File: src/rtl/sistema_rega.sv
// Irrigation controller: tank fill / sprinkler / drip / drain FSM with 7-seg and 5x7 matrix status.
// Latency: one clock from input change to new state and Moore outputs; display rows/segments follow inputs combinationally.
// Backpressure: none, free-running status outputs driven from static sensor levels.
module sistema_rega #(
    parameter int SCAN_DIV = 1000
) (
    input  logic       clock,
    input  logic       reset,
    input  logic       H,
    input  logic       M,
    input  logic       L,
    input  logic       T,
    input  logic       Us,
    input  logic       Ua,
    output logic       Bs,
    output logic       Ag,
    output logic       Ve,
    output logic       Vs,
    output logic       Al,
    output logic       E,
    output logic       working,
    output logic       led,
    output logic       segA,
    output logic       segB,
    output logic       segC,
    output logic       segD,
    output logic       segE,
    output logic       segF,
    output logic       segG,
    output logic [3:0] seven_seg_digit,
    output logic [4:0] column,
    output logic [6:0] lines
);

    typedef enum logic [2:0] {
        FILLING   = 3'd0,
        FULL_BOX  = 3'd1,
        SPRINKLER = 3'd2,
        DRIP      = 3'd3,
        CLEANING  = 3'd4,
        ERROR     = 3'd5
    } state_t;

    localparam int CW = (SCAN_DIV > 1) ? $clog2(SCAN_DIV) : 1;
    localparam logic [CW-1:0] CNT_MAX = CW'(SCAN_DIV - 1);

    state_t        state;
    state_t        state_nxt;
    logic [2:0]    code;
    logic          code_valid;
    logic [1:0]    level;
    logic          req;
    logic          show_err;
    logic [6:0]    seg;
    logic [CW-1:0] scan_cnt;

    assign code = {H, M, L};
    assign req  = ~Us & Ua;

    // One-hot-or-zero sensor code maps to a level 0..3; anything else is a sensor fault.
    always_comb begin
        code_valid = 1'b1;
        level      = 2'd0;
        case (code)
            3'b000:  level = 2'd0;
            3'b001:  level = 2'd1;
            3'b010:  level = 2'd2;
            3'b100:  level = 2'd3;
            default: code_valid = 1'b0;
        endcase
    end

    always_ff @(posedge clock) begin
        if (reset) begin
            state <= FILLING;
        end else begin
            state <= state_nxt;
        end
    end

    always_comb begin
        state_nxt = state;
        if (!code_valid) begin
            state_nxt = ERROR;
        end else begin
            case (state)
                FILLING: begin
                    if (H) state_nxt = FULL_BOX;
                end
                FULL_BOX: begin
                    if (req) state_nxt = T ? SPRINKLER : DRIP;
                end
                SPRINKLER, DRIP: begin
                    if (L || !req) state_nxt = CLEANING;
                end
                CLEANING: begin
                    if (code == 3'b000) state_nxt = FILLING;
                end
                ERROR:   state_nxt = FILLING;
                default: state_nxt = FILLING;
            endcase
        end
    end

    always_comb begin
        Bs      = 1'b0;
        Ag      = 1'b0;
        Ve      = 1'b0;
        Vs      = 1'b0;
        Al      = 1'b0;
        E       = 1'b0;
        working = 1'b0;
        led     = 1'b0;
        case (state)
            FILLING:   Ve = 1'b1;
            FULL_BOX:  led = 1'b1;
            SPRINKLER: begin
                Bs      = 1'b1;
                working = 1'b1;
            end
            DRIP: begin
                Ag      = 1'b1;
                working = 1'b1;
            end
            CLEANING:  Vs = 1'b1;
            ERROR: begin
                E  = 1'b1;
                Al = 1'b1;
            end
            default: ;
        endcase
    end

    // A fault code shows the error glyph and full matrix even before the FSM lands in ERROR.
    assign show_err = (state == ERROR) || !code_valid;

    always_comb begin
        seg = 7'b1111111;
        if (show_err) begin
            seg = 7'b0110000;
        end else begin
            case (level)
                2'd0: seg = 7'b0000001;
                2'd1: seg = 7'b1001111;
                2'd2: seg = 7'b0010010;
                2'd3: seg = 7'b0000110;
                default: seg = 7'b1111111;
            endcase
        end
    end

    assign {segA, segB, segC, segD, segE, segF, segG} = seg;
    assign seven_seg_digit = 4'b1110;

    // lines[0] is the bottom row; a lit row is driven low.
    always_comb begin
        lines = 7'b1111111;
        if (show_err) begin
            lines = 7'b0000000;
        end else begin
            case (level)
                2'd0: lines = 7'b1111111;
                2'd1: lines = 7'b1111100;
                2'd2: lines = 7'b1110000;
                2'd3: lines = 7'b0000000;
                default: lines = 7'b1111111;
            endcase
        end
    end

    always_ff @(posedge clock) begin
        if (reset) begin
            scan_cnt <= '0;
            column   <= 5'b00001;
        end else if (scan_cnt == CNT_MAX) begin
            scan_cnt <= '0;
            column   <= {column[3:0], column[4]};
        end else begin
            scan_cnt <= scan_cnt + CW'(1);
        end
    end

endmodule

File: config.mk
export PLATFORM = asap7
export DESIGN_NAME = sistema_rega
export DESIGN_NICKNAME = d
export VERILOG_FILES = /design/src/rtl/sistema_rega.sv
export SDC_FILE = /design/constraint.sdc
export NUM_CORES = 1
export LEC_CHECK = 0
export BUFFER_PORTS_ARGS = -buffer_cell BUFx2_ASAP7_75t_R
export CORE_ASPECT_RATIO = 0.6
export CORE_MARGIN = 0.75
export CORE_UTILIZATION = 50
export CORNER = TC
export CTS_BUF_LIST = BUFx2_ASAP7_75t_R
export DETAILED_ROUTE_END_ITERATION = 7
export GPL_ROUTABILITY_DRIVEN = 0
export MAX_ROUTING_LAYER = M5
export PLACE_DENSITY = 0.79
export SLEW_MARGIN = 10
export SYNTH_ARGS = -nofsm -noshare
export SYNTH_HDL_FRONTEND = slang
export SYNTH_SLANG_ARGS = --single-unit
export TNS_END_PERCENT = 50
File: constraint.sdc
# times in ps, capacitances in fF
create_clock -name clock -period 315 [get_ports clock]
set_clock_uncertainty 20 [all_clocks]
set_input_delay 47.25 -clock clock [delete_from_list [all_inputs] [get_ports clock]]
set_output_delay 47.25 -clock clock [all_outputs]
set_load 1 [all_outputs]
==> flow_metrics.env, run 1 <==
export IMPL_r2r_start="scan_cnt[0]"
export IMPL_holdPathStages=3
export IMPL_grt_max_degree=11
export IMPL_ys_ff_latch=18
export IMPL_clock_path_buffers=2
export IMPL_multi_input_area_um2=8.22
export IMPL_start_util_pct=53.6
export IMPL_r2r_end="scan_cnt[9]"
export IMPL_status="completed"
export IMPL_clock_latency_ps=46
export IMPL_setup_violations=0
export IMPL_ir_worst_vdd_mv=1.32
export IMPL_cp_start_kind="flop"
export IMPL_crit_arrival_ps=236
export IMPL_power_total_mw=0.141
export IMPL_dpl_cell_area_um2=17.9
export IMPL_drt_iter0_drc=32
export IMPL_num_antenna_cells=0
export IMPL_fin_area_um2=18.5
export IMPL_cts_tree="built"
export IMPL_hold_slack_ps=8.91
export IMPL_leakage_nw=16.2
export IMPL_final_common_cell="BUFx2"
export IMPL_powerDensity_nw_per_um2=7640
export IMPL_layout_common_cells="38 x BUFx2, 19 x INVx1, 18 x DFFHQNx1"
export IMPL_clock_sinks=18
export IMPL_hold_start="reset"
export IMPL_crit_path_end_kind="output pin"
export IMPL_nets=173
export IMPL_r2r_setup_slack_ps=20
export IMPL_crit_fanout=7
export IMPL_maxSlewViolCount=0
export IMPL_gr_total_overflow=0
export IMPL_routed_via_count=1172
export IMPL_std_cell_rows=15
export IMPL_ys_types=23
export IMPL_hp_class="in -> reg"
export IMPL_syn_to_final_growth_pct=19.5
export IMPL_clk_pin_slew_ps=32
export IMPL_first_pass_iters=2
export IMPL_netlist_instances=136
export IMPL_clock_fmax_mhz=3300
export IMPL_drc=0
export IMPL_regArea_um2=5.25
export IMPL_min_to="state[2]"
export IMPL_netlist_area_um2=15.5
export IMPL_ios=39
export IMPL_grt_pass1_wl_um=463
export IMPL_io_buffers=34
export IMPL_vias_per_cell=6.04
export IMPL_max_slew_margin_pct=79.5
export IMPL_fill_cells=173
export IMPL_worst_slew_pin_slew_ps=65.6
export IMPL_synth_seq_area_share_pct=33.9
export IMPL_coreArea_um2=28.9
export IMPL_fin_crit_ps=303
export IMPL_hold_violations=0
export IMPL_dieArea_um2=50.5
export IMPL_worstSetupPathType="reg -> out"
export IMPL_cap_violations=0
export IMPL_fp_dieH_um=5.81
export IMPL_wirelength_um=274
export IMPL_final_setup_tns_ps=0
export IMPL_min_period_over_period_pct=96.3
export IMPL_cts_buffers=3
export IMPL_worstPathRequired_ps=248
export IMPL_syn_area_per_cell_um2=0.114
export IMPL_dieWidth_um=8.68
export IMPL_yosys_warnings=1
export IMPL_dp_hpwl_um=222
export IMPL_layout_drive_gt1_share_pct=42.1
export IMPL_cts_root_buf="BUFx2"
export IMPL_htree_num_levels=1
export IMPL_wl_per_cell_um=1.41
export IMPL_r2r_cells=5
export IMPL_rsz0062_at_grt="false"
export IMPL_grt_pass1_vias=1129
export IMPL_crit_start="state[0]"
export IMPL_postRouteAntennaNets=0
export IMPL_grtUsageTotal_pct=9.15
-- critical path: stages (launching register included) --
cell and delay (ps):
DFFHQNx1 61, INVx2 19, AND3x4 36, INVx1 12
OA211x2 39, BUFx2 22
-- synthesized netlist by cell type --
master | instances | area [um^2]
AOI21x1 | 2 | 0.233
OR2x2 | 5 | 0.437
OR3x1 | 11 | 0.962
OR4x1 | 1 | 0.102
AO221x1 | 1 | 0.146
OA211x2 | 7 | 0.816
AND2x4 | 2 | 0.292
XOR2x2 | 4 | 0.642
AND2x2 | 4 | 0.350
OR5x1 | 2 | 0.233
TIEHIx1 | 1 | 0.0437
TIELOx1 | 1 | 0.0437
INVx1 | 20 | 0.875
NOR2x1 | 6 | 0.525
AND5x1 | 1 | 0.117
OAI21x1 | 4 | 0.467
DFFHQNx1 | 18 | 5.25
AND3x1 | 13 | 1.14
OA31x2 | 1 | 0.219
NAND2x1 | 12 | 1.05
BUFx2 | 16 | 1.17
AO21x1 | 2 | 0.175
OA21x2 | 2 | 0.204
-- routing by layer --
layer  wire, um  track usage, %  share of wire, %  vias up
M1            -               -                 -      485
M2          115            15.7                42      583
M3          116            12.0                42       73
M4           28            4.45                10       31
M5           14            2.47               5.1        0
M6            0               -                 0        0
M7            0               -                 0        -
-- timing repair --
action                     in CTS  in global routing
hold endpoints to repair        1                  0
setup endpoints to repair       7                  4
hold buffers                    1                  0
resized for setup               2                  1
cloned                          0                  0
setup buffers                   1                  0
pin swaps                       0                  0
-- layout make-up --
type                    instances  area share (%)
clock buffers                   3            1.18
clock inverters                 1           0.315
inverters                      20            4.81
multi-input cells              80            44.4
flip-flops and latches         18            28.4
well taps                      30            4.73
tie cells                       4           0.946
repair buffers                 38            15.2
-- power by group --
part	internal [mW]	switching, mW
logic	0.0190	0.0185
clock network	0.0107	0.0216
registers	0.0697	0.00197
total	0.0994	0.0420
-- stage by stage --
| step | utilization [%] | setup WS [ps] | std cells |
|---|---|---|---|
| 2_1_floorplan | - | 26.2 | 138 |
| 3_3_place_gp | 62.1 | 29.3 | 188 |
| 3_5_place_dp | 62.1 | 26.0 | 188 |
| 4_1_cts | 63.7 | 3.38 | 194 |
| 5_1_grt | 64.1 | 4.65 | 194 |
| 6_report | 64.1 | 11.7 | 194 |
-- worst max path at each step --
stage | end | slack (ps) | depth (start not counted)
2_1_floorplan | lines[5] | 26 | 7
3_3_place_gp | scan_cnt[9] | 29 | 5
3_5_place_dp | scan_cnt[9] | 26 | 5
4_1_cts | lines[5] | 3 | 5
5_1_grt | lines[6] | 5 | 5
6_report | lines[5] | 12 | 5
-- cells by family after synthesis --
kind of cell    count (synthesis)  share of synthesized area (%)
flops                          18                           33.9
buf+inv                        36                           13.2
simple gates                   57                           33.6
xor+xnor                        4                           4.14
other cells                     2                          0.565
compound gates                 19                           14.6
-- state kept, by name, summed over array words and instances, names as in the netlist --
register,count
scan_cnt,10
column,5
state,3
(Power assumes the default switching activity.)
==> run 2: changes to the inputs <==
--- a/config.mk
+++ b/config.mk
@@ -15,6 +15,7 @@
 export GPL_ROUTABILITY_DRIVEN = 0
 export MAX_ROUTING_LAYER = M5
 export PLACE_DENSITY = 0.79
+export SETUP_SLACK_MARGIN = 30.0
 export SLEW_MARGIN = 10
 export SYNTH_ARGS = -nofsm -noshare
 export SYNTH_HDL_FRONTEND = slang
==> constraint.sdc (replaced) <==
# times in ps, capacitances in fF
create_clock -name clock -period 315 [get_ports clock]
set_clock_uncertainty 20 [all_clocks]
set_input_delay 15.75 -clock clock [delete_from_list [all_inputs] [get_ports clock]]
set_output_delay 15.75 -clock clock [all_outputs]
set_load 1 [all_outputs]
==> run 2 against run 1 <==
Against the previous run: hold slack worse by 1.0 ps; clock-buffer cell count stayed put; sequential share of layout area is 0.72 points lower; critical path depth stayed put; routed wire length is 7.3% higher; total power is 0.29% higher; sequential power hardly changed; global-route usage is 0.66 points higher; critical path type is now reg -> reg; largest cell class unchanged; largest power group unchanged.
==> flow_metrics.env, run 2 (synthesis gave the netlist of run 1 again) <==
export IMPL_clock_fmax_mhz=3490
export IMPL_postRouteAntennaNets=0
export IMPL_top_regs="scan_cnt x10, column x5, state x3"
export IMPL_grt_pass1_wl_um=492
export IMPL_clk_pin_slew_ps=29
export IMPL_syn_to_final_growth_pct=23.6
export IMPL_grt_max_degree=11
export IMPL_dieArea_um2=50.5
export IMPL_min_period_over_period_pct=91.0
export IMPL_ir_worst_vdd_mv=1.73
export IMPL_ios=39
export IMPL_grt_pass1_vias=1153
export IMPL_critPathBufInv=0
export IMPL_crit_slowest_cell="OR5x1"
export IMPL_crit_arrival_ps=302
export IMPL_wl_m4_um=28
export IMPL_cap_violations=0
export IMPL_stdcell_count=201
export IMPL_crit_path_end_kind="flop"
export IMPL_num_antenna_cells=0
export IMPL_crit_fanout=5
export IMPL_power_total_mw=0.142
export IMPL_worstPathRequired_ps=330
export IMPL_cts_root_buf="BUFx2"
export IMPL_std_cell_rows=15
export IMPL_io_buffers=34
export IMPL_fin_area_um2=19.1
export IMPL_hp_class="in -> reg"
export IMPL_vias_per_cell=6.16
export IMPL_nets=181
export IMPL_slowest_delay_ps=63
export IMPL_fin_crit_ps=287
export IMPL_m3_length_um=129
export IMPL_clock_path_buffers=2
export IMPL_cp_top_family="simple AND/OR/NAND/NOR gates"
export IMPL_layout_drive_gt1_share_pct=46.2
export IMPL_grtUsageTotal_pct=9.82
export IMPL_final_common_cell="BUFx2"
export IMPL_clock_sinks=18
export IMPL_status="completed"
export IMPL_wl_per_cell_um=1.46
export IMPL_worst_slew_pin_slew_ps=67.8
export IMPL_gr_total_overflow=0
export IMPL_max_slew_margin_pct=78.8
export IMPL_drc=0
export IMPL_dieWidth_um=8.68
export IMPL_cts_tree="built"
export IMPL_fp_dieH_um=5.81
export IMPL_first_pass_iters=2
export IMPL_htree_num_levels=1
export IMPL_dp_hpwl_um=230
export IMPL_start_util_pct=53.6
export IMPL_clock_latency_ps=45
export IMPL_coreArea_um2=28.9
export IMPL_dp_cells=186
export IMPL_cp_cell_sequence="OR5x1 -> OR4x1 -> OR2x2 -> XOR2x2 -> AND2x4"
export IMPL_drt_iter0_drc=35
export IMPL_rsz0062_at_grt="true"
export IMPL_wirelength_um=294
export IMPL_fill_cells=174
export IMPL_routed_via_count=1238
export IMPL_cts_buffers=3
export IMPL_final_core_util_pct=66.3
export IMPL_setup_violations=0
export IMPL_dpl_cell_area_um2=17.8
export IMPL_wl_m2_um=117
export IMPL_maxSlewViolCount=0
export IMPL_cp_start_kind="flop"
export IMPL_hold_violations=0
export IMPL_layout_common_cells="41 x BUFx2, 19 x INVx1, 15 x DFFHQNx1"
export IMPL_largest_register_ffs=10
export IMPL_powerDensity_nw_per_um2=7410
export IMPL_worstSetupPathType="reg -> reg"
export IMPL_leakage_nw=17.3
export IMPL_final_setup_tns_ps=0
export IMPL_top_register="scan_cnt"
[run 2: changes by cell type in the layout (fill, tap and decap cells not counted), sizes merged]
cell	change
BUF	+8
INV	-1
[run 2: cell type report]
| type | instances | area, um^2 | share of cell area (%) |
|---|---|---|---|
| tap | 30 | 0.875 | 4.57 |
| sequential | 18 | 5.29 | 27.6 |
| clock buffer | 3 | 0.219 | 1.14 |
| multi-input combinational | 80 | 8.22 | 43.0 |
| tie | 4 | 0.175 | 0.914 |
| inverter | 20 | 0.889 | 4.65 |
| timing repair buffer | 46 | 3.47 | 18.1 |
[run 2: path summary, 6_finish.rpt]
kind,end,depth (start not counted),from,slack [ps]
worst min-delay path,column[0],4,reset,8
worst min register to register,scan_cnt[8],2,scan_cnt[8],50
worst max register to register,scan_cnt[9],5,scan_cnt[0],28
worst max-delay path,scan_cnt[9],5,scan_cnt[0],28
[run 2: worst min-delay path, stage by stage]
cell and delay, ps:
BUFx2 15, BUFx2 20, BUFx2 21, AO21x1 18
[run 2: per-stage QoR]
step	setup slack (ps)	hold slack (ps)
2_1_floorplan	33.9	-7.09
3_3_place_gp	30.1	17.3
3_5_place_dp	25.8	17.5
4_1_cts	25.4	7.49
5_1_grt	23.4	6.92
6_report	28.3	7.89
[run 2: routing by layer]
metal  share of wire (%)  vias up  track usage (%)
M7                     0        -                -
M6                     0        0                -
M2                    40      619             16.1
M1                     -      500                -
M3                    44       85             14.7
M4                   9.5       34             3.24
M5                   6.5        0             2.82
[run 2: what timing repair did]
item	CTS	global route
hold buffers	4	0
pin swaps	0	1
hold endpoints to repair	4	0
setup endpoints to repair	15	12
setup buffers	6	2
gates resized for setup	4	2
gates cloned	0	0
[run 2: where the power goes]
group          leakage [nW]  internal (mW)  switching (mW)
clock network         0.205        0.00996          0.0200
registers              4.13         0.0701         0.00195
logic                  13.0         0.0206          0.0192
total                  17.3          0.101          0.0412
==> run 3: changes to the inputs <==
==> constraint.sdc (replaced) <==
# times in ps, capacitances in fF
create_clock -name clock -period 340 [get_ports clock]
set_clock_uncertainty 20 [all_clocks]
set_input_delay 17 -clock clock [delete_from_list [all_inputs] [get_ports clock]]
set_output_delay 17 -clock clock [all_outputs]
set_load 1 [all_outputs]
==> run 3 against run 2 <==
Against the previous run: hold slack got worse by 0.86 ps; setup slack improved by 15 ps; global-route usage decreased by 0.84 points; sequential power decreased by 6.5%; die area unchanged; sequential cell count unchanged.
==> flow_metrics.env, run 3 (synthesis gave the netlist of run 1 again) <==
export IMPL_leakage_nw=16.3
export IMPL_fp_dieH_um=5.81
export IMPL_cp_start_kind="flop"
export IMPL_slowest_delay_ps=76
export IMPL_hp_class="in -> reg"
export IMPL_top_regs="scan_cnt x10, column x5, state x3"
export IMPL_wl_per_cell_um=1.45
export IMPL_r2r_end="scan_cnt[9]"
export IMPL_cp_top_family="flip-flops"
export IMPL_grt_max_degree=11
export IMPL_clock_fmax_mhz=3370
export IMPL_std_cell_rows=15
export IMPL_routed_via_count=1210
export IMPL_crit_path_end_kind="output pin"
export IMPL_crit_top_cell="INVx1"
export IMPL_gr_total_overflow=0
export IMPL_crit_slowest_cell="DFFHQNx2"
export IMPL_crit_arrival_ps=260
export IMPL_layout_common_cells="41 x BUFx2, 20 x INVx1, 16 x DFFHQNx1"
export IMPL_dp_hpwl_um=224
export IMPL_rsz0062_at_grt="false"
export IMPL_clock_sinks=18
export IMPL_critPathBufInv=3
export IMPL_cp_cell_sequence="INVx1 -> AND3x2 -> INVx1 -> OA211x2 -> BUFx2"
export IMPL_setup_worst_path_end="lines[5]"
export IMPL_htree_num_levels=1
export IMPL_final_common_cell="BUFx2"
export IMPL_grt_pass1_vias=1066
export IMPL_crit_start="state[2]"
export IMPL_max_slew_margin_pct=78.9
export IMPL_r2r_cells=5
export IMPL_final_setup_tns_ps=0
export IMPL_status="completed"
export IMPL_hold_slack_ps=7.03
export IMPL_min_period_over_period_pct=87.4
export IMPL_regArea_um2=5.28
export IMPL_clock_path_buffers=2
export IMPL_setup_violations=0
export IMPL_fin_crit_ps=297
export IMPL_syn_to_final_growth_pct=20.3
export IMPL_dieArea_um2=50.5
export IMPL_maxSlewViolCount=0
export IMPL_dieWidth_um=8.68
export IMPL_start_util_pct=53.6
export IMPL_grt_pass1_wl_um=458
export IMPL_layout_drive_gt1_share_pct=43.7
export IMPL_powerDensity_nw_per_um2=7080
export IMPL_worst_slew_pin_slew_ps=67.5
export IMPL_clock_latency_ps=46
export IMPL_ios=39
export IMPL_vias_per_cell=6.14
export IMPL_io_buffers=34
export IMPL_worstSetupPathType="reg -> out"
export IMPL_num_antenna_cells=0
export IMPL_path_depth=5
export IMPL_crit_fanout=7
export IMPL_cts_tree="built"
export IMPL_r2r_start="scan_cnt[0]"
export IMPL_ir_worst_vdd_mv=1.83
export IMPL_fill_cells=162
export IMPL_first_pass_iters=2
export IMPL_worstPathRequired_ps=303
export IMPL_cts_root_buf="BUFx2"
export IMPL_grtUsageTotal_pct=8.98
export IMPL_drc=0
export IMPL_cap_violations=0
export IMPL_r2r_setup_slack_ps=43
export IMPL_coreArea_um2=28.9
export IMPL_hold_violations=0
export IMPL_multi_input_area_um2=8.12
export IMPL_postRouteAntennaNets=0
export IMPL_clk_pin_slew_ps=33
export IMPL_cts_buffers=3
export IMPL_wirelength_um=286
export IMPL_top_register="scan_cnt"
export IMPL_largest_register_ffs=10
export IMPL_drt_iter0_drc=9
export IMPL_nets=176
-- run 3: changes by cell type in the layout (fill, tap and decap cells not counted), sizes merged --
cell  change
BUF       -5
INV       +1
-- run 3: worst reg2reg max path, stage delays in order (launching register included) --
cell      delay (ps)
DFFHQNx1          72
OR5x1             62
OR4x1             51
OR2x2             30
XOR2x2            34
AND2x4            18
-- run 3: layer usage --
metal | wire (um) | up-vias | global-route usage [%]
M1 | - | 491 | -
M2 | 123 | 605 | 16.1
M3 | 120 | 87 | 12.4
M4 | 28 | 27 | 3.72
M5 | 13 | 0 | 1.41
M6 | 0 | 0 | -
M7 | 0 | - | -
-- run 3: how the worst min path moves through the flow --
stage | slack, ps | cells past startpoint | end | from
2_1_floorplan | -6 | 1 | state[2] | reset
3_3_place_gp | 19 | 2 | state[2] | reset
3_5_place_dp | 18 | 2 | state[2] | reset
4_1_cts | 6 | 4 | column[0] | reset
5_1_grt | 7 | 4 | column[0] | reset
6_report | 7 | 4 | column[0] | reset
-- run 3: stage by stage --
| stage | worst slack, ps | utilization, % | area [um^2] | power, mW | cells |
|---|---|---|---|---|---|
| after floorplan | 58.9 | - | 15.6 | 0.0947 | 138 |
| after global placement | 55.1 | 61.5 | 17.8 | 0.101 | 186 |
| after detailed placement | 49.6 | 61.5 | 17.8 | 0.102 | 186 |
| after CTS | 39.4 | 63.9 | 18.5 | 0.131 | 195 |
| after global routing | 33.1 | 64.5 | 18.6 | 0.136 | 197 |
| final | 42.8 | 64.5 | 18.6 | 0.132 | 197 |
-- run 3: what timing repair did --
| action | in CTS | in global routing |
|---|---|---|
| hold buffers | 4 | 0 |
| resized for setup | 3 | 0 |
| setup buffers | 1 | 2 |
| setup endpoints to repair | 11 | 3 |
| endpoints found under the hold margin | 5 | 0 |
-- run 3: layout make-up --
class / instances / area share (%)
multi-input cells: 80 / 43.6
clock inverters: 1 / 0.313
tie cells: 4 / 0.939
well taps: 30 / 4.69
inverters: 20 / 4.69
clock buffers: 3 / 1.17
flip-flops and latches: 18 / 28.3
repair buffers: 41 / 16.3
-- run 3: power by group --
| group | total (mW) | switching (mW) | internal [mW] |
|---|---|---|---|
| clock | 0.0300 | 0.0200 | 0.00992 |
| sequential | 0.0673 | 0.00255 | 0.0648 |
| combinational | 0.0346 | 0.0166 | 0.0179 |
| total | 0.132 | 0.0392 | 0.0926 |
